## src/rtl/wts_tone_generator.sv

```systemverilog
// -----------------------------------------------------------------------------
// wts_tone_generator
//   Per-channel wavetable tone generator. The sample tick (active) is divided by
//   reg_frequency+1 to step a phase index. On every step the addressed waveform
//   byte is fetched from wave SRAM over a req/ack handshake and held on sample
//   for the volume stage.
//
//   Optional feature: define WTS_TONE_NOISE_EN to add the reg_noise input and a
//   17-bit LFSR noise source (x^17 + x^14 + 1). With reg_noise=1 each step
//   produces a +/- full-scale sample from the LFSR instead of an SRAM fetch.
//
// Ports
//   clk            system clock
//   reset          synchronous reset, active-high
//   active         sample-tick enable, 1-cycle pulse
//   reg_frequency  step period minus one, sampled at each reload
//   reg_key_on     1 = tone running
//   reg_noise      (WTS_TONE_NOISE_EN only) 1 = LFSR noise instead of wavetable
//   sram_req       fetch request, held until sram_ack
//   sram_a         {CH_ID, phase}, stable while sram_req=1
//   sram_ack       arbiter grant, 1-cycle pulse
//   sram_q         signed wave byte, valid the cycle after sram_ack
//   sample         signed sample held for the volume stage
//   sample_valid   1-cycle pulse when sample updates
//   phase          current phase index (status)
// -----------------------------------------------------------------------------
module wts_tone_generator #(
  parameter int FREQ_W  = 12,
  parameter int PHASE_W = 5,
  parameter int CH_W    = 3,
  parameter int CH_ID   = 0
) (
  input  logic                      clk,
  input  logic                      reset,
  input  logic                      active,
  input  logic [FREQ_W-1:0]         reg_frequency,
  input  logic                      reg_key_on,
`ifdef WTS_TONE_NOISE_EN
  input  logic                      reg_noise,
`endif
  output logic                      sram_req,
  output logic [PHASE_W+CH_W-1:0]   sram_a,
  input  logic                      sram_ack,
  input  logic signed [7:0]         sram_q,
  output logic signed [7:0]         sample,
  output logic                      sample_valid,
  output logic [PHASE_W-1:0]        phase
);

  localparam logic [CH_W-1:0]    CH_ID_V   = CH_W'(CH_ID);
  localparam logic [FREQ_W-1:0]  FREQ_ONE  = {{(FREQ_W-1){1'b0}}, 1'b1};
  localparam logic [PHASE_W-1:0] PHASE_ONE = {{(PHASE_W-1){1'b0}}, 1'b1};

  typedef enum logic [1:0] {
    ST_IDLE = 2'd0,
    ST_REQ  = 2'd1,
    ST_DATA = 2'd2
  } state_t;

  state_t             state_r;
  logic [FREQ_W-1:0]  counter_r;
  logic [PHASE_W-1:0] phase_r;
  logic               key_d_r;
  logic               pend_r;
  logic               discard_r;

  logic               key_rise_s;
  logic               tick_step_s;
  logic               step_s;
  logic               fetch_step_s;
  logic [PHASE_W-1:0] next_phase_s;
  logic               noise_s;
  logic               noise_pulse_s;
  logic               noise_bit_s;

`ifdef WTS_TONE_NOISE_EN
  localparam logic [16:0] LFSR_SEED = 17'h00001;

  logic [16:0] lfsr_r;
  logic        noise_pulse_r;

  // Fibonacci form of x^17 + x^14 + 1: shift left, feedback enters bit 0.
  function automatic logic [16:0] lfsr_next(input logic [16:0] v);
    return {v[15:0], v[16] ^ v[13]};
  endfunction

  // LFSR advances once per noise step; its new bit 0 becomes the sample one clock later
  always_ff @(posedge clk) begin
    if (reset) begin
      lfsr_r        <= LFSR_SEED;
      noise_pulse_r <= 1'b0;
    end else begin
      noise_pulse_r <= step_s & noise_s;
      if (step_s && noise_s) begin
        lfsr_r <= lfsr_next(lfsr_r);
      end else begin
        lfsr_r <= lfsr_r;
      end
    end
  end

  assign noise_s       = reg_noise;
  assign noise_pulse_s = noise_pulse_r;
  assign noise_bit_s   = lfsr_r[0];
`else
  assign noise_s       = 1'b0;
  assign noise_pulse_s = 1'b0;
  assign noise_bit_s   = 1'b0;
`endif

  // Step detection; next_phase_s is the phase value the divider holds after this edge
  always_comb begin
    key_rise_s   = reg_key_on & ~key_d_r;
    tick_step_s  = 1'b0;
    next_phase_s = phase_r;
    if (key_rise_s) begin
      next_phase_s = {PHASE_W{1'b0}};
    end else if (reg_key_on && active && (counter_r == {FREQ_W{1'b0}})) begin
      tick_step_s  = 1'b1;
      next_phase_s = phase_r + PHASE_ONE;
    end else begin
      next_phase_s = phase_r;
    end
    step_s       = key_rise_s | tick_step_s;
    // Noise steps never touch SRAM
    fetch_step_s = step_s & ~noise_s;
  end

  // Period divider, phase index and key-on edge history (frozen while key is off)
  always_ff @(posedge clk) begin
    if (reset) begin
      counter_r <= {FREQ_W{1'b0}};
      phase_r   <= {PHASE_W{1'b0}};
      key_d_r   <= 1'b0;
    end else begin
      key_d_r <= reg_key_on;
      phase_r <= next_phase_s;
      if (key_rise_s || tick_step_s) begin
        counter_r <= reg_frequency;
      end else if (reg_key_on && active) begin
        counter_r <= counter_r - FREQ_ONE;
      end else begin
        counter_r <= counter_r;
      end
    end
  end

  // Fetch FSM with registered handshake and sample outputs
  always_ff @(posedge clk) begin
    if (reset) begin
      state_r      <= ST_IDLE;
      pend_r       <= 1'b0;
      discard_r    <= 1'b0;
      sram_req     <= 1'b0;
      sram_a       <= {(PHASE_W+CH_W){1'b0}};
      sample       <= 8'sh00;
      sample_valid <= 1'b0;
    end else begin
      sample_valid <= 1'b0;
      if (!reg_key_on) begin
        sample <= 8'sh00;
      end else if (noise_pulse_s) begin
        sample       <= noise_bit_s ? 8'sh7F : 8'sh80;
        sample_valid <= 1'b1;
      end else begin
        sample <= sample;
      end

      case (state_r)
        ST_IDLE: begin
          discard_r <= 1'b0;
          pend_r    <= 1'b0;
          if (reg_key_on && !noise_s && (fetch_step_s || pend_r)) begin
            state_r  <= ST_REQ;
            sram_req <= 1'b1;
            sram_a   <= {CH_ID_V, next_phase_s};
          end else begin
            state_r <= ST_IDLE;
          end
        end

        ST_REQ: begin
          // Key-off or a switch to noise invalidates the data of this fetch,
          // but the handshake itself must still complete.
          if (!reg_key_on || noise_s) begin
            discard_r <= 1'b1;
          end else begin
            discard_r <= discard_r;
          end
          // One-deep pending flag: further steps coalesce into it
          pend_r <= reg_key_on & ~noise_s & (pend_r | fetch_step_s);
          if (sram_ack) begin
            state_r  <= ST_DATA;
            sram_req <= 1'b0;
          end else begin
            state_r <= ST_REQ;
          end
        end

        ST_DATA: begin
          if (!discard_r && reg_key_on && !noise_s) begin
            sample       <= sram_q;
            sample_valid <= 1'b1;
          end else begin
            sample_valid <= 1'b0;
          end
          // Re-request latches the newest phase, so stale steps are skipped
          if (reg_key_on && !noise_s && (pend_r || fetch_step_s)) begin
            state_r   <= ST_REQ;
            sram_req  <= 1'b1;
            sram_a    <= {CH_ID_V, next_phase_s};
            pend_r    <= 1'b0;
            discard_r <= 1'b0;
          end else begin
            state_r <= ST_IDLE;
            pend_r  <= 1'b0;
          end
        end

        default: begin
          state_r   <= ST_IDLE;
          sram_req  <= 1'b0;
          pend_r    <= 1'b0;
          discard_r <= 1'b0;
        end
      endcase
    end
  end

  assign phase = phase_r;

endmodule
```

## config.mk

```make
export PLATFORM = asap7
export DESIGN_NAME = wts_tone_generator
export DESIGN_NICKNAME = d
export VERILOG_FILES = /design/src/rtl/wts_tone_generator.sv
export SDC_FILE = /design/constraint.sdc
export NUM_CORES = 1
export LEC_CHECK = 0
export ABC_AREA = 1
export BUFFER_PORTS_ARGS = -buffer_cell BUFx4_ASAP7_75t_R
export CORE_MARGIN = 1.5
export CORE_UTILIZATION = 45
export CORNER = BC
export CTS_CLUSTER_DIAMETER = 40
export DETAILED_ROUTE_END_ITERATION = 10
export PLACE_DENSITY = 0.69
export SYNTH_ARGS = -nofsm -noshare
export SYNTH_HDL_FRONTEND = slang
export SYNTH_SLANG_ARGS = --single-unit
```

## constraint.sdc

```tcl
# times in ps, capacitances in fF
create_clock -name clk -period 270 [get_ports clk]
set_clock_uncertainty 20 [all_clocks]
set_input_delay 13.5 -clock clk [delete_from_list [all_inputs] [get_ports clk]]
set_output_delay 13.5 -clock clk [all_outputs]
set_load 1 [all_outputs]
```

Yosys cells after proc, flatten, opt, wreduce, memory -nomap -nowiden
Index checks and enable logic that the tools add are counted.
Widths: inputs -> output; s select.
{"block": "op_classes", "reduce_logical": 16, "eq_ne": 6, "addsub": 2, "n_bitwise": 7, "muxes": 19}
{"op": "$mux 12", "count": 2}
{"op": "$mux 8", "count": 3}
{"op": "$logic_not 12->1", "count": 1}
{"op": "$sub 12x1->12 const B", "count": 1}
{"op": "$mux 5", "count": 2}
{"op": "$mux 1", "count": 8}
{"op": "$ne 2x2->1 const B", "count": 3}
{"op": "$reduce_and 2->1", "count": 3}
{"op": "$reduce_or 2->1", "count": 3}
{"op": "$add 5x1->5 const B", "count": 1}
{"op": "$logic_and 1x1->1", "count": 4}
{"op": "$pmux 1 s2", "count": 2}
{"op": "$pmux 2 s2", "count": 1}
{"op": "$not 1->1", "count": 3}
{"op": "$and 1x1->1", "count": 2}
{"op": "$eq 2x1->1 const B", "count": 1}
{"op": "$eq 2x2->1 const B", "count": 1}
{"op": "$logic_not 2->1", "count": 1}
{"op": "$logic_or 1x1->1", "count": 2}
{"op": "$mux 2", "count": 1}
{"op": "$ne 2x1->1 const B", "count": 1}
{"op": "$or 1x1->1", "count": 2}
{"op": "$reduce_bool 2->1", "count": 1}
{"op": "$logic_not 1->1", "count": 1}
{"block": "totals", "regBits": 37, "in_bits": 25}

Longest topological paths before layout
Gate-level depths: netlist of run 1.
{"block": "logic_depth", "ltp_word": 9, "mapped_depth": 9, "ltp_nobuf": 9}

Least setup slack after synthesis of run 1
Ideal clock, no wire load.
{"block": "synth_path", "path_kind": "register -> register", "startpoint": "reg counter_r[0]", "endpoint": "reg sram_a[3]", "synth_period_minus_slack_ps": 234.1, "arrival_ps": 198.8, "n_path_buf": 0, "setup_time_ps": 15.3, "stages_incl_launch_ff": 10, "t_required_ps": 234.7, "path_slack_ps": 35.9, "cell_sequence": "DFFHQNx1 -> NAND2x2 -> NOR2x2 -> NAND2x2 -> OAI21x1 -> OAI21x1 -> NOR2x2 -> INVx5 -> NOR2x1 -> NOR2x2"}
{"block": "synth_between", "elab_chain_cells": 8, "elab_cells_between_ends": 10, "cone_classes": "mux (4); bitwise (1); reduce/logical (5)"}
{"item": "from (decl)", "line": "61", "source": "logic [FREQ_W-1:0] counter_r;"}
{"item": "from (signal assigned)", "line": "132", "source": "counter_r <= {FREQ_W{1'b0}};"}
{"item": "from (signal assigned)", "line": "139", "source": "counter_r <= reg_frequency;"}
{"item": "from (signal assigned)", "line": "141", "source": "counter_r <= counter_r - FREQ_ONE;"}
{"item": "$logic_not 12->1 *", "line": "118", "source": "end else if (reg_key_on && active && (counter_r == {FREQ_W{1'b0}})) begin"}
{"item": "$logic_and 1x1->1 *", "line": "118"}
{"item": "$mux 1", "line": "118"}
{"item": "$mux 1", "line": "116", "source": "if (key_rise_s) begin"}
{"item": "$or 1x1->1", "line": "124", "source": "step_s = key_rise_s | tick_step_s;"}
{"item": "$logic_or 1x1->1", "line": "173, 208"}
{"item": "$logic_and 1x1->1", "line": "173, 208"}
{"item": "$reduce_and 2->1 (no line)"}
{"item": "to (signal assigned)", "line": "155", "source": "sram_a <= {(PHASE_W+CH_W){1'b0}};"}
{"item": "to (signal assigned)", "line": "176", "source": "sram_a <= {CH_ID_V, next_phase_s};"}
{"item": "to (signal assigned)", "line": "211", "source": "sram_a <= {CH_ID_V, next_phase_s};"}
{"item": "to (decl)", "line": "42", "source": "output logic [PHASE_W+CH_W-1:0] sram_a,"}
Mark *: on every way between the ends. The rest lies on a longest branch, timed or not.
A chain may end at the register's enable or synchronous reset.

Worst setup path after layout of run 1
Same ends and word-level chain as after synthesis.

==> impl_results.md, run 1 <==
* CP Max Fanout at 8
* M2 usage at 0.123
* Grt M4 use at 0.0334
* Sw frac at 0.295
* Fraction of layout cells with a size suffix above 1 at 0.448
* Busiest grt layer: M3
* Clock power frac at 0.278
* Crit path buffers/inverters at 1
* Synthesized instance count at 233
* Initial DRT Pass Iterations at 2
* Core area at 62.2 um2
* DR vias at 2,274
* Top-area cell type share of the netlist area at 0.379
* Biggest area consumer among synthesized cells: DFFHQNx1
* Vias per Instance at 5.66
* Most used cell, CP: NOR2x2
* Number of global-route vias before repair at 2,323
* GRT Total Usage at 0.0643
* Slowest CP cell: DFFHQNx1
* MaxCap Viol Count at 0
* Ys Warns at 1
* Max Freq at 4000 MHz
* Critical Path Source Type: register
* Pin count of the biggest net entering global routing at 19
* DPL Wire Length at 416 um
* FF+latch count, synth at 37
* Synthesized area per cell at 0.122 um2
* Actual slew at the worst max-slew pin at 85.8 ps
* Clock transition at the registers of the reported paths at 26 ps
* Drt total wl at 602 um
* Clock sink total at 37
* Peak VDD IR at 0.00347 V
* Max Slew Vio Count at 0
* Crit-path max cell delay at 52 ps
* GR Layer Usage M3 at 0.132
* Die area at 120 um2
* Drt drc at 0
* Worst hold path type: in2reg
* Remaining Overflow, GRT at 0
* Design area at 39.7 um2
* First-pass GRT wire length at 1.02 mm
* Area Overhead vs Synth at 39.4%
* H-tree Lvls at 2
* Hold Violations, Final at 0
* Post-synthesis sequential area ratio at 0.379
* N_diodes at 0
* Resized Gates After CTS at 0
* Total power at 506 uW
* PnR worst setup slack at 20.3 ps
* Combinational fraction of design power at 0.269
* LEAKAGE at 0.0245 uW
* TritonCTS buffer count at 5
* Final period util at 0.925
* CP delay by family, top: simple AND/OR/NAND/NOR gates
* Die height at 11.0 um
* Worst slack, placed at 20.9 ps
* CP cell instances: NAND2x2 -> NOR2x2 -> NAND2x2 -> OAI21x1 -> OAI21x1 -> NOR2x2 -> INVx5 -> NOR2x1 -> NOR2x2
* Ports at 48
* Setup TNS at 0 ps
* Internal power at 357 uW
* Final nets at 368
* CP Data Required Time at 281 ps
* Synth cell count leaders: DFFHQNx1 (37), INVx1 (37), NOR2x1 (27)
* Status: completed
* Cell area after placement at 34.2 um2
* Reg power frac at 0.453
* Die X at 11.0 um
* Clock Path Buffers at 2
* Post-route minimum period at 250 ps
* Yosys cell types at 28
* Post-DR wirelength/cell at 1.50 um
* Dominant cells by area after synthesis: DFFHQNx1 (38%), NOR2x1 (8.3%), AOI21x1 (7.0%)
* Crit Path Class: reg2reg
* TritonCTS clock tree: built
* Clock Latency Late Sink at 39 ps
* Setup-failing EPs final at 0
* Clock root cell: BUFx2
* Worst Setup End Kind: register
* Initial DRC count at 15
* Slew HR at 0.732
* Post-synth top flop: DFFHQNx1
* PwrDens at 12,800 mW/mm2
* RSZ-0062 raised after global routing: no
* Post-Syn Area at 28.5 um2
* Core Util, Final at 0.639
* Initial Util at 0.458
* DRT antenna net count at 0
* Worst Path Arrival at 261 ps
* Rows at 29
* Placer congestion estimate at 0.539
* FFs w/ async S/R, synth at 0
* PortBufs at 44
* Psw at 149 uW
==> final timing paths <==
path                     start        end  slack (ps)  depth (start not counted)
hold reg to reg      discard_r  discard_r          17                          1
setup reg to reg  counter_r[0]  sram_a[3]          20                          9
setup / recovery  counter_r[0]  sram_a[3]          20                          9
hold / removal       sram_q[2]  sample[2]           5                          5
==> metal layers <==
| layer | vias to the layer above | wire [um] |
|---|---|---|
| M2 | 1188 | 226 |
| M4 | 27 | 49 |
| M3 | 97 | 295 |
| M5 | 0 | 31 |
| M7 | - | 0 |
| M1 | 962 | - |
| M6 | 0 | 0 |
==> kinds of logic (layout without fill, tap and decap cells) <==
kind of cell	after synthesis	after routing	synth area share
flip-flops	37	37	0.379
AND/OR/NAND/NOR	79	79	0.265
other	1	3	0.00154
buffers and inverters	47	156	0.0845
AO/OA/AOI/OAI	64	64	0.241
XOR/XNOR	5	5	0.0282
==> power groups by stage <==
| stage | Combinational [uW] | Sequential (uW) | Clock, uW |
|---|---|---|---|
| 6_report | 136 | 230 | 140 |
| 5_1_grt | 142 | 230 | 146 |
| 4_1_cts | 136 | 230 | 141 |
| 3_5_place_dp | 118 | 238 | 0 |
| 3_3_place_gp | 117 | 238 | 0 |
| 2_1_floorplan | 95.3 | 237 | 0 |
==> through the flow <==
stage	std cells	hold slack, ps
6_report	402	5.08
5_1_grt	402	3.25
4_1_cts	401	0.439
3_5_place_dp	330	13.3
3_3_place_gp	330	13.2
2_1_floorplan	235	-4.20
==> cells in the final DEF, fill, tap and decap left out, types with 4 or more instances in the layout <==
cell type / n
INVx1: 37
OAI21x1: 12
OR2x2: 7
AND2x2: 6
DFFHQNx1: 37
OA21x2: 9
BUFx2: 69
AO21x1: 17
NOR2x2: 4
AND3x1: 7
NOR2x1: 27
NAND2x1: 19
BUFx4: 44
AO32x1: 8
AOI21x1: 17
==> area by class of cell <==
cell class,count,area [um2]
clock buffers,8,0.831
inverters,39,1.78
flip-flops and latches,37,10.8
repair buffers,109,9.24
well taps,58,1.69
multi-input cells,148,15.2
fillers,348,22.5
tie cells,3,0.131
==> sequential cells by signal, summed over array words and instances, names as in the netlist, 2 cells and up <==
| name | cells |
|---|---|
| sample | 8 |
| sram_a | 5 |
| state_r | 2 |
| phase | 5 |
| counter_r | 12 |
==> tightest hold or removal path, stage by stage <==
cell    delay [ps]
BUFx2           10
BUFx4           17
BUFx2           12
AO32x1          12
BUFx2           12
==> timing repair <==
item                      in CTS  in global routing
setup buffers                  0                  0
hold buffers                  63                  1
hold endpoints to repair      31                  1
No activity file was read; power rests on OpenSTA's default activity.
==> run 2, diff against run 1 <==
- CELL_PAD_IN_SITES_DETAIL_PLACEMENT: not set -> 2
- CELL_PAD_IN_SITES_GLOBAL_PLACEMENT: not set -> 2
- CORE_MARGIN: 1.5 -> 3
- CORE_UTILIZATION: 45 -> 34
- PLACE_DENSITY: 0.69 -> not set
- PLACE_DENSITY_LB_ADDON: not set -> 0.1
==> impl_results.md, run 2 (synthesis results as in run 1) <==
* Max reg flops at 12
* Rows at 32
* Peak VDD IR at 0.00297 V
* Post-DR wirelength/cell at 2.08 um
* N_diodes at 0
* Hold Violations, Final at 0
* Fraction of layout cells with a size suffix above 1 at 0.444
* CP Max Fanout at 18
* Initial DRT Pass Iterations at 4
* Post-route minimum period at 254 ps
* Clock transition at the registers of the reported paths at 29 ps
* PortBufs at 44
* Most flop-heavy register: counter_r
* Critical path depth at 9
* Die X at 15.1 um
* Commonest non-fill, non-tap cells in the layout: BUFx2 (67), BUFx4 (44), INVx1 (37), DFFHQNx1 (37), NOR2x1 (27)
* DPL Wire Length at 574 um
* Number of global-route vias before repair at 2,463
* Vias per Instance at 5.61
* First-pass GRT wire length at 1.32 mm
* Total power at 522 uW
* Reg2reg path depth at 9
* Critical Path Source Type: register
* PwrDens at 13,100 mW/mm2
* CP cell instances: NAND2x2 -> NOR2x2 -> NAND2x2 -> OAI21x1 -> INVx2 -> NOR2x1 -> OR2x2 -> AOI21x1 -> BUFx2
* Drt total wl at 843 um
* Setup TNS at 0 ps
* H-tree Lvls at 2
* Most common cell after layout, fill and taps aside: BUFx2
* Max Freq at 3940 MHz
* # fillers at 573
* Die area at 229 um2
* Initial Util at 0.363
* TritonCTS buffer count at 5
* Pin count of the biggest net entering global routing at 19
* Setup-failing EPs final at 0
* Ports at 48
* Final nets at 366
* Max Slew Vio Count at 0
* Die height at 15.1 um
* Clock sink total at 37
* MaxCap Viol Count at 0
* TritonCTS clock tree: built
* DR vias at 2,277
* CP Data Required Time at 282 ps
* RSZ-0062 raised after global routing: no
* Clock root cell: BUFx2
* Final cell count without fillers at 406
* LEAKAGE at 0.0246 uW
* Clock Latency Late Sink at 39 ps
* Slew HR at 0.725
* Core area at 78.4 um2
* DRT antenna net count at 0
* Area Overhead vs Synth at 39.9%
* Initial DRC count at 35
* Worst Path Arrival at 266 ps
* Worst Setup End Kind: register
* Worst hold path type: in2reg
* CP delay by family, top: simple AND/OR/NAND/NOR gates
* Clock Path Buffers at 2
* Crit Path Class: reg2reg
* GRT Total Usage at 0.0453
* Placer congestion estimate at 0.529
* Top flop regs: counter_r (12), sample (8)
* Worst hold path depth at 5
* Final period util at 0.940
* Remaining Overflow, GRT at 0
* Placed insts at 337
* Crit-path max cell delay at 52 ps
* Most used cell, CP: NAND2x2
* Crit path buffers/inverters at 2
* Actual slew at the worst max-slew pin at 88.0 ps
* Slowest CP cell: DFFHQNx1
* Drt drc at 0
* Status: completed
-- run 2: worst register-to-register path, delay by kind of cell, from the launching register on --
kind / cells / stage delay, ps
simple gates: 5 / 88
buf+inv: 2 / 55
flops: 1 / 52
compound gates: 2 / 31
-- run 2: worst paths after layout --
| check | startpoint | end | slack, ps |
|---|---|---|---|
| worst max-delay path | counter_r[0] | counter_r[10] | 16 |
| worst min-delay path | reset | counter_r[7] | 1 |
| worst max register to register | counter_r[0] | counter_r[10] | 16 |
| worst min register to register | discard_r | discard_r | 20 |
-- run 2: what timing repair did --
| item | 4_1_cts | 5_1_grt |
|---|---|---|
| setup endpoints to repair | 0 | 0 |
| setup buffers | 0 | 0 |
| hold endpoints to repair | 30 | 0 |
| hold buffers | 61 | 0 |
| resized for setup | 0 | 0 |
-- run 2: cell type report --
class                   count  area [um2]  area share
clock buffers               8       0.904      0.0227
inverters                  39        1.78      0.0447
multi-input cells         148        15.2       0.382
flip-flops and latches     37        10.8       0.271
well taps                  64        1.87      0.0469
tie cells                   3       0.131     0.00330
repair buffers            107        9.11       0.229
-- run 2: layer usage --
layer,track usage,routed length (um)
M5,0.0146,41
M2,0.0801,289
M4,0.0311,101
M6,0,0
M7,0,0
M3,0.0947,409
-- run 2: through the flow --
stage / worst slack [ps] / area (um2) / hold WS, ps / util
after global routing: 2.43 / 39.8 / 1.37 / 0.508
after CTS: 17.6 / 39.8 / 0.403 / 0.508
after detailed placement: 18.5 / 34.5 / 13.5 / 0.440
after global placement: 21.7 / 34.5 / 13.2 / 0.440
after floorplan: 35.9 / 28.5 / -4.20 / -
final: 16.1 / 39.8 / 0.981 / 0.508
-- run 2: report_power, final --
| part | switching, uW | internal, uW | leakage (uW) |
|---|---|---|---|
| clock | 73.6 | 79.8 | 0.000718 |
| combinational | 68.5 | 70.3 | 0.0178 |
| sequential | 10.3 | 219 | 0.00604 |
